==> src/rtl/spi_burst_master.sv <==
// SPI mode-0 burst master for the ADXL362: one instruction/address/data frame per START,
// reading or writing 1..MAX_BURST consecutive registers.
//
// state | meaning
// IDLE  | CS high, waiting for START
// SHIFT | clocking instruction, address and data bits
// HOLD  | CS low, SCLK low, hold time after the last falling edge
// GAP   | CS high, still busy, minimum deselect time
module spi_burst_master #(
  parameter int CLK_DIV   = 63,
  parameter int MAX_BURST = 8,
  parameter int LW        = $clog2(MAX_BURST + 1)
) (
  input  logic          CLK,
  input  logic          RST,
  input  logic          START,
  input  logic          RW,
  input  logic [7:0]    ADDR,
  input  logic [LW-1:0] LEN,
  input  logic [7:0]    WR_DATA,
  output logic          WR_REQ,
  output logic [7:0]    RD_DATA,
  output logic          RD_VALID,
  output logic [LW-1:0] RD_INDEX,
  output logic          BUSY,
  output logic          DONE,
  output logic          CS,
  output logic          SCLK,
  output logic          MOSI,
  input  logic          MISO
);

  localparam int CW = $clog2(CLK_DIV);
  localparam int BW = LW + 1;
  localparam logic [CW-1:0] DIV_LAST = CW'(CLK_DIV - 1);
  localparam logic [LW-1:0] MAX_L    = LW'(MAX_BURST);

  typedef enum logic [1:0] {IDLE, SHIFT, HOLD, GAP} state_t;

  state_t        state;
  logic [CW-1:0] div_cnt;
  logic [2:0]    bit_cnt;
  logic [BW-1:0] byte_cnt;
  logic [BW-1:0] last_byte;
  logic [BW-1:0] next_byte;
  logic [BW-1:0] n_clamp;
  logic          rw_q;
  logic          rd_pend;
  logic [7:0]    addr_q;
  logic [7:0]    tx_sh;
  logic [7:0]    rx_sh;
  logic [7:0]    next_load;
  logic [7:0]    instr;

  always_comb begin
    n_clamp = {1'b0, LEN};
    if (LEN == '0)
      n_clamp = BW'(1);
    else if (LEN > MAX_L)
      n_clamp = {1'b0, MAX_L};
    instr     = RW ? 8'h0B : 8'h0A;
    next_byte = byte_cnt + BW'(1);
    // byte 1 is the address; data bytes carry the write byte, or zeros when reading
    if (next_byte == BW'(1))
      next_load = addr_q;
    else if (rw_q)
      next_load = 8'h00;
    else
      next_load = WR_DATA;
  end

  always_ff @(posedge CLK) begin
    if (RST) begin
      state     <= IDLE;
      div_cnt   <= '0;
      bit_cnt   <= '0;
      byte_cnt  <= '0;
      last_byte <= '0;
      rw_q      <= 1'b0;
      rd_pend   <= 1'b0;
      addr_q    <= '0;
      tx_sh     <= '0;
      rx_sh     <= '0;
      CS        <= 1'b1;
      SCLK      <= 1'b0;
      MOSI      <= 1'b0;
      BUSY      <= 1'b0;
      DONE      <= 1'b0;
      WR_REQ    <= 1'b0;
      RD_VALID  <= 1'b0;
      RD_DATA   <= '0;
      RD_INDEX  <= '0;
    end else begin
      DONE     <= 1'b0;
      WR_REQ   <= 1'b0;
      RD_VALID <= 1'b0;

      // publish one cycle after the 8th sample; byte_cnt is still that byte's index
      if (rd_pend) begin
        rd_pend  <= 1'b0;
        RD_VALID <= 1'b1;
        RD_DATA  <= rx_sh;
        RD_INDEX <= LW'(byte_cnt - BW'(2));
      end

      case (state)
        IDLE: begin
          if (START) begin
            rw_q      <= RW;
            addr_q    <= ADDR;
            last_byte <= n_clamp + BW'(1);
            byte_cnt  <= '0;
            bit_cnt   <= '0;
            div_cnt   <= DIV_LAST;
            CS        <= 1'b0;
            SCLK      <= 1'b0;
            BUSY      <= 1'b1;
            MOSI      <= instr[7];
            tx_sh     <= {instr[6:0], 1'b0};
            state     <= SHIFT;
          end
        end

        SHIFT: begin
          if (div_cnt != '0) begin
            div_cnt <= div_cnt - 1'b1;
          end else begin
            div_cnt <= DIV_LAST;
            if (!SCLK) begin
              SCLK  <= 1'b1;
              rx_sh <= {rx_sh[6:0], MISO};
              if (rw_q && byte_cnt >= BW'(2) && bit_cnt == 3'd7)
                rd_pend <= 1'b1;
            end else begin
              SCLK <= 1'b0;
              if (bit_cnt != 3'd7) begin
                bit_cnt <= bit_cnt + 3'd1;
                MOSI    <= tx_sh[7];
                tx_sh   <= {tx_sh[6:0], 1'b0};
              end else if (byte_cnt == last_byte) begin
                state <= HOLD;
              end else begin
                byte_cnt <= next_byte;
                bit_cnt  <= '0;
                MOSI     <= next_load[7];
                tx_sh    <= {next_load[6:0], 1'b0};
                // request for data byte k goes out one byte ahead of its use
                if (!rw_q && next_byte < last_byte)
                  WR_REQ <= 1'b1;
              end
            end
          end
        end

        HOLD: begin
          if (div_cnt != '0) begin
            div_cnt <= div_cnt - 1'b1;
          end else begin
            div_cnt <= DIV_LAST;
            CS      <= 1'b1;
            state   <= GAP;
          end
        end

        GAP: begin
          if (div_cnt != '0) begin
            div_cnt <= div_cnt - 1'b1;
          end else begin
            BUSY  <= 1'b0;
            DONE  <= 1'b1;
            state <= IDLE;
          end
        end

        default: state <= IDLE;
      endcase
    end
  end

endmodule

==> config.mk <==
export PLATFORM = ihp-sg13g2
export DESIGN_NAME = spi_burst_master
export DESIGN_NICKNAME = d
export VERILOG_FILES = /design/src/rtl/spi_burst_master.sv
export SDC_FILE = /design/constraint.sdc
export NUM_CORES = 1
export LEC_CHECK = 0
export BUFFER_PORTS_ARGS = -buffer_cell sg13g2_buf_2
export CORE_AREA = 24 24 152 155
export DETAILED_ROUTE_END_ITERATION = 16
export DIE_AREA = 0 0 176 179
export PLACE_DENSITY = 0.55
export REMOVE_ABC_BUFFERS = 1
export SLEW_MARGIN = 0
export SYNTH_ARGS = -nofsm -noshare
export SYNTH_HDL_FRONTEND = slang
export SYNTH_SLANG_ARGS = --single-unit
==> constraint.sdc <==
create_clock -name CLK -period 3.5 [get_ports CLK]
set_clock_uncertainty 0.1 [all_clocks]
set_input_delay 0.175 -clock CLK [delete_from_list [all_inputs] [get_ports CLK]]
set_output_delay 0.175 -clock CLK [all_outputs]
set_load 0.05 [all_outputs]
==> ihp-sg13g2_excerpts/config.mk <==
# From ihp-sg13g2/config.mk (excerpt)
# A value set with ?= is a default, which the design's own settings replace.
export DONT_USE_CELLS += \
sg13g2_lgcp_1 \
sg13g2_sighold \
sg13g2_slgcp_1 \
sg13g2_dfrbp_2
export CORE_MARGIN ?= 17.5
export PLACE_DENSITY ?= 0.65
export MIN_ROUTING_LAYER    ?= Metal2
export MAX_ROUTING_LAYER    ?= Metal5
==> ihp-sg13g2_excerpts/tech.lef <==
# From ihp-sg13g2/lef/sg13g2_tech.lef (excerpt)
LAYER Metal2
  TYPE ROUTING ;
  DIRECTION VERTICAL ;
  PITCH 0.48 ;
  WIDTH 0.20 ;
END Metal2
LAYER Metal3
  TYPE ROUTING ;
  DIRECTION HORIZONTAL ;
  PITCH 0.42 ;
  WIDTH 0.20 ;
END Metal3
LAYER Metal4
  TYPE ROUTING ;
  DIRECTION VERTICAL ;
  PITCH 0.48 ;
  WIDTH 0.20 ;
END Metal4
LAYER Metal5
  TYPE ROUTING ;
  DIRECTION HORIZONTAL ;
  PITCH 0.42 ;
  WIDTH 0.20 ;
END Metal5
# From ihp-sg13g2/lef/sg13g2_stdcell.lef (excerpt)
SITE CoreSite
  CLASS CORE ;
  SIZE 0.48 BY 3.78 ;
END CoreSite
==> ihp-sg13g2_excerpts/setRC.tcl <==
# From ihp-sg13g2/setRC.tcl (excerpt)
# kohm/um and pF/um, for estimates until the routed wires are extracted.
set_layer_rc -layer Metal2 -resistance 2.53519E-03 -capacitance 1.69121E-04
set_layer_rc -layer Metal3 -resistance 1.54329E-03 -capacitance 1.82832E-04
set_layer_rc -layer Metal4 -resistance 6.31424E-04 -capacitance 1.66454E-04
set_layer_rc -layer Metal5 -resistance 6.84051E-04 -capacitance 8.57431E-05
set_wire_rc -signal -resistance 2.07259E-03 -capacitance 1.73072E-04
set_wire_rc -clock -resistance 2.48603E-03 -capacitance 1.44812E-04
==> ihp-sg13g2_excerpts/cells.lib <==
/* Excerpt of the cell library that the flow read, with its values unchanged. It holds, for a
   selection of cell families, the type with the most instances after synthesis (run 1). Some cells
   of the worst setup path after layout (run 1) are included. Some of that path's arcs have their
   delay table, in full. Everything else is left out. */
/* ihp-sg13g2/lib/sg13g2_stdcell_typ_1p20V_25C.lib */
library (sg13g2_stdcell_typ_1p20V_25C) {
  delay_model : table_lookup;
  capacitive_load_unit (1,pf);
  leakage_power_unit : "1pW";
  time_unit : "1ns";
  voltage_unit : "1V";
  nom_temperature : 25;
  nom_voltage : 1.2;
  operating_conditions (sg13g2_stdcell_typ_1p20V_25C) {
    process : 1;
    temperature : 25;
    voltage : 1.2;
  }
  lu_table_template (TIMING_DELAY_7x7ds1) {
    variable_1 : input_net_transition;
    variable_2 : total_output_net_capacitance;
  }
  cell (sg13g2_a21oi_1) {
    area : 9.072;
    cell_leakage_power : 114.477;
    pin (Y) {
      direction : "output";
      function : "!((A1*A2)+B1)";
    }
    pin (A1) {
      direction : "input";
      capacitance : 0.00301392;
      rise_capacitance : 0.00298592;
      fall_capacitance : 0.00304192;
    }
    pin (A2) {
      direction : "input";
      capacitance : 0.00304949;
      rise_capacitance : 0.00309582;
      fall_capacitance : 0.00300316;
    }
    pin (B1) {
      direction : "input";
      capacitance : 0.00287829;
      rise_capacitance : 0.0029488;
      fall_capacitance : 0.00280779;
    }
  }
  cell (sg13g2_dfrbpq_1) {
    area : 48.9888;
    cell_leakage_power : 510.516;
    pin (Q) {
      direction : "output";
      function : "IQ";
      timing () {
        related_pin : "CLK";
        timing_sense : non_unate;
        timing_type : rising_edge;
        cell_fall (TIMING_DELAY_7x7ds1) {
          index_1 ("0.0186, 0.0966, 0.174, 0.3294, 0.6408, 1.263, 2.5074");
          index_2 ("0.001, 0.0234, 0.039, 0.0648, 0.108, 0.18, 0.3");
          values ( \
            "0.154285, 0.209118, 0.243731, 0.300859, 0.396453, 0.555453, 0.820278", \
            "0.191894, 0.246853, 0.281603, 0.338701, 0.434144, 0.593605, 0.857955", \
            "0.217177, 0.272107, 0.306819, 0.363899, 0.459339, 0.618299, 0.883161", \
            "0.253708, 0.308658, 0.343414, 0.400468, 0.495945, 0.654813, 0.919667", \
            "0.304544, 0.359502, 0.394272, 0.451322, 0.546755, 0.705678, 0.97054", \
            "0.373717, 0.428682, 0.463415, 0.520528, 0.615938, 0.774976, 1.03977", \
            "0.460282, 0.51517, 0.549932, 0.607023, 0.702482, 0.861511, 1.12629" \
          );
        }
      }
    }
    pin (CLK) {
      direction : "input";
      capacitance : 0.00276968;
      rise_capacitance : 0.00296935;
      fall_capacitance : 0.00253673;
    }
    pin (D) {
      direction : "input";
      capacitance : 0.00141962;
      rise_capacitance : 0.00140953;
      fall_capacitance : 0.00142972;
    }
    pin (RESET_B) {
      direction : "input";
      capacitance : 0.00508666;
      rise_capacitance : 0.00509659;
      fall_capacitance : 0.00507838;
    }
    ff (IQ,IQN) {
      clear : "RESET_B'";
      clocked_on : "CLK";
      next_state : "D";
    }
  }
  cell (sg13g2_nand2_1) {
    area : 7.2576;
    cell_leakage_power : 81.2456;
    pin (Y) {
      direction : "output";
      function : "!(A*B)";
    }
    pin (A) {
      direction : "input";
      capacitance : 0.00288593;
      rise_capacitance : 0.00292764;
      fall_capacitance : 0.00284422;
    }
    pin (B) {
      direction : "input";
      capacitance : 0.00297812;
      rise_capacitance : 0.00309603;
      fall_capacitance : 0.0028602;
    }
  }
  cell (sg13g2_nand3b_1) {
    area : 12.7008;
    pin (Y) {
      direction : "output";
      function : "!(!A_N*B*C)";
      timing () {
        related_pin : "A_N";
        timing_sense : positive_unate;
        timing_type : combinational;
        cell_fall (TIMING_DELAY_7x7ds1) {
          index_1 ("0.0186, 0.0966, 0.174, 0.3294, 0.6408, 1.263, 2.5074");
          index_2 ("0.001, 0.0234, 0.039, 0.0648, 0.108, 0.18, 0.3");
          values ( \
            "0.0761481, 0.214057, 0.307378, 0.461502, 0.71923, 1.14883, 1.86472", \
            "0.107709, 0.245637, 0.339225, 0.493611, 0.751407, 1.18122, 1.89755", \
            "0.127132, 0.265134, 0.35891, 0.513288, 0.772956, 1.2013, 1.91731", \
            "0.155041, 0.292877, 0.386609, 0.541097, 0.799201, 1.22905, 1.94541", \
            "0.192686, 0.330485, 0.424028, 0.578499, 0.836764, 1.26663, 1.98261", \
            "0.239366, 0.381156, 0.473999, 0.627672, 0.88559, 1.31557, 2.03175", \
            "0.293573, 0.447047, 0.540555, 0.693723, 0.950757, 1.38022, 2.09688" \
          );
        }
      }
    }
    pin (A_N) {
      direction : "input";
      capacitance : 0.00222256;
      rise_capacitance : 0.00225252;
      fall_capacitance : 0.00219259;
    }
    pin (B) {
      direction : "input";
      capacitance : 0.00297309;
      rise_capacitance : 0.00307879;
      fall_capacitance : 0.00286738;
    }
    pin (C) {
      direction : "input";
      capacitance : 0.00298984;
      rise_capacitance : 0.00311115;
      fall_capacitance : 0.00286853;
    }
  }
}
Yosys cells after proc, flatten, opt, wreduce, memory -nomap -nowiden
Index checks and enable logic that the tools add are counted.
Widths: inputs -> output; s select.
{ "classes": {"n_div": 0, "addsub": 5, "n_eq_ne": 17, "magnitude_cmp": 3, "multipliers": 0, "mux": 54, "reduce_logical": 23, "n_bitwise": 4, "n_shift": 0} }
{ "ops": {"columns": ["cell", "n"], "rows": [
  ["$mux 8", 7],
  ["$mux 5", 5],
  ["$mux 6", 3],
  ["$ne 2x2->1 const B", 9],
  ["$pmux 6 s3", 1],
  ["$mux 1", 16],
  ["$pmux 8 s2", 1],
  ["$mux 3", 5],
  ["$mux 2", 7],
  ["$reduce_and 3->1", 4],
  ["$add 5x1->5 const B", 2],
  ["$pmux 5 s2", 1],
  ["$mux 4", 2],
  ["$pmux 1 s2", 4],
  ["$pmux 2 s4", 1],
  ["$reduce_and 7->1", 1],
  ["$ne 3x3->1 const B", 2],
  ["$pmux 3 s2", 1],
  ["$reduce_and 6->1", 1],
  ["$reduce_bool 2->1", 3],
  ["$reduce_bool 6->1", 1],
  ["$reduce_or 6->1", 1],
  ["$sub 6x1->6 const B", 1],
  ["$eq 5x1->1 const B", 1],
  ["other kinds (18)", 26]
]} }
{ "totals": {"word_cells": 125, "n_memories": 0, "latch_bits": 0, "rom_bits": 0, "in_bits": 25, "regBits": 66, "output_inout_bits": 19, "ramBits": 0} }

Longest topological paths before layout
Gate-level depths: netlist (run 1).
{ "logic_depth": {"depth_word": 8, "mapped_depth": 9} }

Worst setup path after synthesis (run 1)
OpenSTA, ideal clock, no wires.
{ "synth_path": {"path_type": "register to register", "from": "reg div_cnt[2]", "to": "reg bit_cnt[0]", "period_less_slack_ns": 1.337, "slack_ns": 2.163, "n_path_buf": 3, "arrival_time_ns": 1.111, "path_stages_with_launch": 9, "path_cell_list": "dfrbpq_1 or4_1 nand3b_1 buf_4 a221oi_1 buf_2 buf_8 nand3b_1 a21oi_1"} }
{ "synth_between": {"elab_chain_cells": 3} }
{ "synth_rtl": {"columns": ["item", "line_no", "source"], "rows": [
  ["from (decl)", "41", "logic [CW-1:0] div_cnt;"],
  ["from (signal assigned)", "126", "div_cnt <= div_cnt - 1'b1;"],
  ["from (signal assigned)", "157", "div_cnt <= div_cnt - 1'b1;"],
  ["from (signal assigned)", "167", "div_cnt <= div_cnt - 1'b1;"],
  ["$reduce_bool 6->1", "125", "if (div_cnt != '0) begin"],
  ["$ne 2x2->1 (no source line)", null, null],
  ["$reduce_and 5->1 (no source line)", null, null],
  ["to (signal assigned)", "137", "bit_cnt <= bit_cnt + 3'd1;"],
  ["to (decl)", "42", "logic [2:0] bit_cnt;"]
]} }
Every way passes these cells.
A chain may end at the register's enable or synchronous reset.

Final worst setup path (run 1)
{ "layout_path": {"from": "reg div_cnt[2]", "to": "reg tx_sh[5]"} }
{ "layout_between": {"elab_chain_cells": 3} }
{ "layout_rtl": {"columns": ["item", "line_no", "source"], "rows": [
  ["$reduce_bool 6->1", "125", null],
  ["$ne 2x2->1 (no source line)", null, null],
  ["$reduce_and 5->1 (no source line)", null, null],
  ["to (signal assigned)", "119", "tx_sh <= {instr[6:0], 1'b0};"],
  ["to (signal assigned)", "139", "tx_sh <= {tx_sh[6:0], 1'b0};"],
  ["to (signal assigned)", "146", "tx_sh <= {next_load[6:0], 1'b0};"],
  ["to (decl)", "50", "logic [7:0] tx_sh;"]
]} }
Every way passes these cells.

Use of the excerpt's cells after synthesis (run 1)
{ "synth_cell_usage": {"columns": ["cell_type", "n", "total_area_um2"], "rows": [
  ["a21oi_1", 71, 644.1],
  ["dfrbpq_1", 64, 3135.3],
  ["nand2_1", 61, 442.7],
  ["nand3b_1", 7, 88.9],
  ["other types (29)", 218, 2106.3],
  ["total", 421, 6417.3]
]} }

Cell delays on the worst setup path of the routed design (run 1)
Loads are pin plus wire capacitance. Wire resistance can move a delay away from a plain table lookup.
{ "layout_path_start": {"path_type": "register to register", "launch_clock_arrival_ns": 0.3347} }
{ "layout_arcs": {"columns": ["cell_type", "arc", "edges", "input_wire_delay_ns", "in_slew_ns", "output_load_pF", "arc_delay_ns", "out_arrival_ns"], "rows": [
  ["dfrbpq_1", "CLK->Q", "rise->fall", 0.0000, 0.0304, 0.0195, 0.2050, 0.5396],
  ["or4_1", "B->X", "fall->fall", 0.0002, 0.0674, 0.0116, 0.2390, 0.7789],
  ["nand3b_1", "A_N->Y", "fall->fall", 0.0001, 0.0684, 0.0214, 0.2214, 1.0004],
  ["a221oi_1", "A1->Y", "fall->rise", 0.0004, 0.2034, 0.0135, 0.2759, 1.2767],
  ["buf_1", "A->X", "rise->rise", 0.0002, 0.2279, 0.0345, 0.2125, 1.4894],
  ["buf_1", "A->X", "rise->rise", 0.0005, 0.1468, 0.0299, 0.1810, 1.6709],
  ["nand4_1", "B->Y", "rise->fall", 0.0002, 0.1280, 0.0037, 0.1276, 1.7988],
  ["a21oi_1", "A2->Y", "fall->rise", 0.0000, 0.0992, 0.0025, 0.0929, 1.8917]
]} }
{ "layout_capture": {"arrival_time_ns": 1.8918, "t_required_ns": 3.6140, "slack_ns": 1.7223} }

==> flow_summary.yaml, run 1 <==
power:
  p_seq_frac: 0.601
  pwr-share-comb: 0.082
  clock_power_share: 0.317
  total_leakage_power_nw: 567
  swShare: 0.174
  ir_drop_mv: 2.67
  powerDensity_nw_per_um2: 220
  p_total_mw: 1.72
  switchingPower_mw: 0.300
  p_int_mw: 1.42
final_layout:
  ff_latch_area_um2: 3140
  syn_to_final_growth_pct: 22.1
  multiInputGateArea_um2: 2940
  final_common_cell: "a21oi_1"
  final_util: 0.477
  final_cell_mix: "71 x a21oi_1, 64 x dfrbpq_1, 64 x tiehi, 61 x nand2_1, 43 x buf_2"
  n_antenna_cell: 0
  drive_gt1_frac: 0.116
  instances_no_fill: 560
  nFillCells: 1016
  fin_nets: 587
critical_path:
  criticalPathCategory: "reg2reg"
  crit_path_start: "div_cnt[2]"
  required_ns: 3.61
  crit_arrival_ns: 1.89
  r2r-start: "div_cnt[2]"
  startpoint_type: "register"
  cp_max_fo: 8
  cp-end-kind: "register"
place:
  portBuffers: 43
  gp_congestion: 0.494
  hpwl_mm: 9.40
  dpl.cell_count: 530
synth:
  ys_ff_latch: 64
  synth.distinct_cells: 33
  ys_seq_area_frac: 0.489
  ys_warn_count: 1
  mappedNetlistArea_um2: 6420
  avgSynthCellArea_um2: 15.2
  synth_cells: 421
timing:
  finalSetupViolCount: 0
  min_period_over_period: 0.508
  max_slew_margin: 0.856
  finalCriticalPeriod_ns: 1.78
  rsz0062_at_grt: "no"
  hold_viol_final: 0
  drv_fanout: 1
  finalMaxSlewViolations: 0
  fmax_mhz: 563
  setup_tns_ns: 0
  tightest_slew_ns: 0.362
worst_hold_path:
  worstHoldStart: "LEN[0]"
  hold_class: "in2reg"
clock_network:
  ctsResizeCount: 0
  clock_latency_ns: 0.34
  cts_buffers: 17
  cts_buffer_depth: 2
  clock-sinks: 64
  cts.clk_slew.worst_paths_ns: 0.03
  post-cts-setup-buffer-count: 0
  cts_root_buf: "buf_4"
  cts_tree: "done"
  hold_buffers: 13
  cts-htree-levels: 4
global_routing:
  grt_max_degree: 17
  grt_pass1_vias: 3259
  grt_usage: 0.0552
  grt_first_pass_wirelength_mm: 19.8
  antenna_found_initial: 0
  grt.overflow.total: 0
floorplanning:
  nWellTaps: 0
  die_h_um: 179
  num_rows: 34
  die-area_um2: 31500
  initial_core_util: 0.391
  core-area_um2: 16400
  num_io_pins: 44
  die_w_um: 176
routing:
  drt-total-wl_mm: 12.1
  drt_pre_antenna_iters: 4
  drc: 0
  vias_per_cell: 5.58
  vias: 3127
  drtIter0Drc: 114
  avgRoutedWirePerCell_um: 21.5
  ant_nets: 0
outcome:
  violations: "fanout limit"
  status: "finished, violations left"
job:
  cap_viol_max_count: 0
## sequential cells by signal, summed over array words and instances (netlist names), 2 cells and up
| signal | count |
|---|---|
| rx_sh | 8 |
| tx_sh | 7 |
| last_byte | 4 |
| bit_cnt | 3 |
| div_cnt | 6 |
| addr_q | 8 |
| RD_DATA | 8 |
| RD_INDEX | 4 |
| byte_cnt | 5 |
| state | 2 |
## stage by stage
stage / setup WS, ns / area (µm²) / hold slack (ns)
floorplan: 1.60 / 6580 / 0.128
global placement: 1.79 / 7230 / 0.185
detailed placement: 1.74 / 7230 / 0.190
CTS: 1.72 / 7830 / 0.00141
global route: 1.54 / 7830 / 0.00971
finish: 1.72 / 7830 / 0.0181
## critical path, stage by stage (launching register included)
cell      delay, ns
dfrbpq_1       0.20
or4_1          0.24
nand3b_1       0.22
a221oi_1       0.28
buf_1          0.21
buf_1          0.18
nand4_1        0.13
a21oi_1        0.09
## synth_stat cells, drive strengths merged
cell / instances / area [µm²]
xor2: 4 / 58.1
and4: 1 / 14.5
and2: 4 / 36.3
mux2: 5 / 90.7
a221oi: 8 / 116
nand3: 10 / 90.7
o21ai: 26 / 236
nor4: 7 / 87.1
nor3: 8 / 79.8
xnor2: 4 / 58.1
nand4: 7 / 76.2
and3: 3 / 38.1
dfrbpq: 64 / 3140
or2: 3 / 27.2
tiehi: 1 / 7.26
buf: 32 / 290
nor2b: 13 / 125
or4: 1 / 14.5
nor2: 31 / 225
nand3b: 7 / 88.9
a22oi: 5 / 54.2
a21o: 1 / 12.7
inv: 9 / 49.0
a21oi: 71 / 644
nand2: 62 / 454
nand2b: 34 / 308
## power by group through the flow
stage / Combinational [mW] / Sequential, mW / Clock, mW
6_report: 0.141 / 1.03 / 0.547
4_1_cts: 0.141 / 1.03 / 0.564
2_1_floorplan: 0.0793 / 1.05 / 0
5_1_grt: 0.159 / 1.04 / 0.598
3_3_place_gp: 0.131 / 1.04 / 0
3_5_place_dp: 0.131 / 1.04 / 0
## final timing paths
path,depth (start not counted),to,slack (ns)
setup / recovery,7,tx_sh[5],1.72
hold / removal,4,last_byte[0],0.02
setup reg to reg,7,tx_sh[5],1.72
hold reg to reg,2,addr_q[7],0.20
## final cells by class
type                    instances  share of cell area
tie cells                      64              0.0593
clock buffers                  17              0.0500
multi-input cells             315               0.375
repair buffers                 91               0.109
flip-flops and latches         64               0.400
inverters                       9             0.00625
## kinds of logic after synthesis
kind of cell	count (synthesis)	synth area share
multiplexers	5	0.0141
flip-flops	64	0.489
AND/OR/NAND/NOR	191	0.260
buffers and inverters	41	0.0529
XOR/XNOR	8	0.0181
other	1	0.00113
AO/OA/AOI/OAI	111	0.166
## metal layers
metal | up-vias | routed length, µm | track usage
Metal5 | - | 0 | 0
Metal4 | 0 | 162 | 0
Metal3 | 33 | 5620 | 0.0918
Metal2 | 1385 | 6280 | 0.134
Metal1 | 1709 | - | -
(Power assumes the default switching activity.)
==> inputs of run 2 (changes only) <==
- PLACE_DENSITY: 0.55 -> 0.57
- clock period: 3.5 -> 1.6 ns (I/O delays scaled with it)
==> run 2 against run 1 <==
The run still ends with fanout limit unresolved. Routed wire length up 1.9%. Sequential power is 120% higher. Critical path type unchanged. Combinational power rose by 150%. Via count increased by 3.1%. Die area unchanged. Global-route usage is 0.14 points higher. Non-clock buffer count grew 30.
==> flow_summary.yaml, run 2 (synthesis results as in run 1) <==
worst_hold_path:
  hold_class: "in2reg"
  worstHoldPathCells: 5
  worstHoldStart: "WR_DATA[0]"
  holdPathEnd: "tx_sh[1]"
timing:
  worst_slack_ns: 0.0872
  fmax_mhz: 661
  max_slew_margin: 0.899
  rsz0062_at_grt: "yes"
  min_period_over_period: 0.946
  finalCriticalPeriod_ns: 1.51
  tightest_slew_ns: 0.253
  drv_fanout: 1
  setup_tns_ns: 0
  hold_viol_final: 0
  finalSetupViolCount: 0
  finalMaxSlewViolations: 0
global_routing:
  grt_first_pass_wirelength_mm: 20.4
  antenna_found_initial: 0
  grt_pass1_vias: 3402
  grt_max_degree: 17
  grt_usage: 0.0566
  grt.overflow.total: 0
floorplanning:
  die_w_um: 176
  initial_core_util: 0.391
  core-area_um2: 16400
  num_rows: 34
  num_io_pins: 44
  nWellTaps: 0
  die_h_um: 179
  die-area_um2: 31500
routing:
  avgRoutedWirePerCell_um: 20.8
  drtIter0Drc: 146
  vias_per_cell: 5.46
  vias: 3224
  drc: 0
  ant_nets: 0
  drt_pre_antenna_iters: 4
  drt-total-wl_mm: 12.3
final_layout:
  top_regs: "RD_DATA (8), addr_q (8), rx_sh (8)"
  n_antenna_cell: 0
  final_cell_mix: "71 x a21oi_1, 64 x tiehi, 63 x dfrbpq_1, 61 x nand2_1, 48 x buf_2"
  drive_gt1_frac: 0.122
  fin_nets: 617
  syn_to_final_growth_pct: 27.8
  final_common_cell: "a21oi_1"
critical_path:
  required_ns: 1.71
  r2r-end: "last_byte[1]"
  r2r_cells: 8
  criticalPathCategory: "reg2reg"
  cp-end-kind: "register"
  r2r-start: "state[1]"
  crit_arrival_ns: 1.62
  startpoint_type: "register"
  rrSetupSlack_ns: 0.09
  cp_max_fo: 8
clock_network:
  cts_buffers: 17
  cts-htree-levels: 4
  cts.clk_slew.worst_paths_ns: 0.03
  cts_buffer_depth: 2
  clock_latency_ns: 0.33
  cts_tree: "done"
  cts_root_buf: "buf_4"
  clock-sinks: 64
place:
  hpwl_mm: 9.34
  dpl_worst_slack_ns: 0.101
  gp_congestion: 0.493
  portBuffers: 43
power:
  clock_power_share: 0.313
  switchingPower_mw: 0.658
  total_leakage_power_nw: 552
  p_total_mw: 3.80
  swShare: 0.173
  ir_drop_mv: 12.5
  powerDensity_nw_per_um2: 463
  p_seq_frac: 0.596
  pwr-share-comb: 0.091
  p_int_mw: 3.14
outcome:
  violations: "fanout limit"
  status: "finished, violations left"
job:
  cap_viol_max_count: 0
-- run 2: metal layers --
metal | share of wire | routed length [µm] | global-route usage
Metal5 | 0 | 0 | 0
Metal4 | 0.020 | 247 | 0
Metal3 | 0.46 | 5680 | 0.0965
Metal2 | 0.52 | 6360 | 0.134
-- run 2: worst max path at each step --
| stage | startpoint | end | slack, ns |
|---|---|---|---|
| 2_1_floorplan | state[0] | MOSI | -0.30 |
| 3_5_place_dp | div_cnt[2] | MOSI | 0.10 |
| 5_1_grt | state[1] | last_byte[1] | -0.04 |
| 6_report | state[1] | last_byte[1] | 0.09 |
| 4_1_cts | state[1] | last_byte[1] | 0.02 |
| 3_3_place_gp | div_cnt[2] | tx_sh[5] | 0.12 |
-- run 2: cell type report --
| cell class | instances | area [µm²] |
|---|---|---|
| clock buffer | 17 | 392 |
| fill | 967 | 8200 |
| inverter | 9 | 49.0 |
| multi-input combinational | 315 | 2940 |
| sequential | 64 | 3140 |
| tie | 64 | 464 |
| timing repair buffer | 121 | 1230 |
-- run 2: power by group through the flow --
stage | clock network (mW) | registers, mW | logic, mW
floorplan | 0 | 2.29 | 0.173
global placement | 0 | 2.28 | 0.298
detailed placement | 0 | 2.28 | 0.300
CTS | 1.23 | 2.26 | 0.342
global route | 1.30 | 2.27 | 0.386
finish | 1.19 | 2.26 | 0.346
-- run 2: repair_timing --
item	4_1_cts	5_1_grt
setup buffers	0	1
endpoints found under the hold margin	29	0
resized for setup	0	5
endpoints found under the setup margin	0	19
hold buffers	27	0
-- run 2: critical path, cell delays in order, from the launching register on --
cell           delay (ns)
dfrbpq_2             0.22
nor2_1               0.11
nand2_2              0.11
buf_2                0.12
buf_1                0.11
nor4_1               0.14
dlygate4sd3_1        0.40
a21oi_1              0.04
nor2_1               0.05
-- run 2: metrics by stage --
step	instances	hold WS, ns	area [µm²]	utilization
floorplan	452	0.0327	6580	-
global placement	545	0.153	7350	0.448
detailed placement	545	0.155	7350	0.448
CTS	589	0.0420	8190	0.499
global route	590	0.0510	8200	0.500
finish	590	0.0634	8200	0.500
==> inputs of run 3 (changes only) <==
- GPL_ROUTABILITY_DRIVEN: not set -> 0
- PLACE_DENSITY: 0.57 -> 0.69
==> run 3 against run 2 <==
The run still ends with fanout limit unresolved. Fmax rose by 1.1%. Total power decreased by 0.11%. Count of clock-buffer cells in the layout did not move. First-iteration DRC count grew 16%. Setup slack better by 0.017 ns. Sequential share of layout area is 0.38 points higher. Worst hold slack lost 0.0098 ns. Sequential power is essentially flat. Combinational power fell by 3%.
==> flow_summary.yaml, run 3 (synthesis results as in run 1) <==
routing:
  drc: 0
  vias: 3245
  drt_pre_antenna_iters: 4
  vias_per_cell: 5.56
  drtIter0Drc: 170
  drt-total-wl_mm: 12.2
  avgRoutedWirePerCell_um: 20.9
  ant_nets: 0
outcome:
  status: "finished, violations left"
  violations: "fanout limit"
critical_path:
  cp_max_fo: 8
  crit_buf_inv: 2
  required_ns: 1.71
  crit_path_start: "div_cnt[4]"
  crit_arrival_ns: 1.61
  cp-end-kind: "register"
  slowest_stage: "or4_1"
  startpoint_type: "register"
  criticalPathCategory: "reg2reg"
  critPathTopFamily: "simple AND/OR/NAND/NOR gates"
  worstPathCellList: "or4_1, nand3b_1, buf_1, buf_1, a221oi_1, nand3_1, a21oi_1"
  crit_top_cell: "buf_1"
  r2r-start: "div_cnt[4]"
  max_stage_delay_ns: 0.23
clock_network:
  cts_root_buf: "buf_4"
  cts-htree-levels: 4
  cts.clk_slew.worst_paths_ns: 0.03
  cts_tree: "done"
  clock_latency_ns: 0.33
  clock-sinks: 64
  cts_buffers: 17
  cts_buffer_depth: 2
final_layout:
  final_cell_mix: "71 x a21oi_1, 64 x dfrbpq_1, 64 x tiehi, 61 x nand2_1"
  n_antenna_cell: 0
  final_common_cell: "a21oi_1"
  top_regs: "RD_DATA (8), addr_q (8), rx_sh (8)"
  syn_to_final_growth_pct: 26.5
  drive_gt1_frac: 0.115
  fin_nets: 611
  instances_no_fill: 584
worst_hold_path:
  worstHoldStart: "WR_DATA[0]"
  hold_class: "in2reg"
timing:
  rsz0062_at_grt: "no"
  hold_viol_final: 0
  drv_fanout: 1
  tightest_slew_ns: 0.329
  finalCriticalPeriod_ns: 1.50
  fmax_mhz: 668
  hold_slack_ns: 0.0537
  finalMaxSlewViolations: 0
  min_period_over_period: 0.935
  max_slew_margin: 0.869
  finalSetupViolCount: 0
place:
  hpwl_mm: 9.34
  dpl.cell_count: 540
  portBuffers: 43
power:
  powerDensity_nw_per_um2: 467
  ir_drop_mv: 7.94
  total_leakage_power_nw: 555
  p_total_mw: 3.79
global_routing:
  antenna_found_initial: 0
  grt_max_degree: 17
  grt.overflow.total: 0
  grt_pass1_vias: 3362
  grt_first_pass_wirelength_mm: 19.8
  grt_util_metal2: 0.137
  metal4_usage: 0
  use_metal3: 0.0884
  grt_busiest_layer: "Metal2"
  grt_usage: 0.0550
floorplanning:
  nWellTaps: 0
  num_io_pins: 44
  core-area_um2: 16400
  die-area_um2: 31500
  die_w_um: 176
  die_h_um: 179
  initial_core_util: 0.391
  num_rows: 34
job:
  cap_viol_max_count: 0
==> run 3: cell types whose count changed in the layout (fill, tap and decap cells not counted), sizes merged <==
cell / before / now
buf: 111 / 107
dlygate4sd3: 27 / 25
==> run 3: path summary, 6_finish.rpt <==
path / depth (start not counted) / slack (ns) / end
max: 7 / 0.10 / byte_cnt[1]
max reg2reg: 7 / 0.10 / byte_cnt[1]
min reg2reg: 2 / 0.20 / addr_q[5]
min: 5 / 0.05 / tx_sh[1]
==> run 3: per-stage QoR <==
stage	worst slack (ns)	area (µm²)	utilization	setup TNS, ns
after detailed placement	0.0623	7300	0.445	0
after global routing	0.0126	8120	0.495	0
final	0.104	8120	0.495	0
after global placement	0.106	7300	0.445	0
after CTS	0.0504	8100	0.494	0
after floorplan	-0.295	6580	-	-2.29
==> run 3: metal layers <==
metal / wire length (µm) / share of wire
Metal2: 6570 / 0.54
Metal3: 5400 / 0.44
Metal4: 244 / 0.020
Metal5: 0 / 0
==> run 3: worst reg2reg max path, delay by kind of cell, from the launching register on <==
| kind | cells | stage delay (ns) |
|---|---|---|
| DFF | 1 | 0.19 |
| AOI/OAI and AO/OA | 2 | 0.31 |
| and+or+nand+nor | 3 | 0.52 |
| buffers and inverters | 2 | 0.24 |
==> run 3: repair_timing <==
action	in CTS	in global routing
endpoints found under the setup margin	0	3
endpoints found under the hold margin	35	0
hold buffers	25	0
setup buffers	0	2
gates resized for setup	0	0
==> run 3: report_power, final <==
part	switching [mW]	total, mW	internal (mW)
sequential	0.0310	2.26	2.23
clock	0.442	1.19	0.752
combinational	0.189	0.336	0.147
==> run 3: final cells by class <==
class | count | area [µm²]
sequential | 64 | 3140
timing repair buffer | 115 | 1140
clock buffer | 17 | 392
inverter | 9 | 49.0
fill | 988 | 8290
multi-input combinational | 315 | 2940
tie | 64 | 464
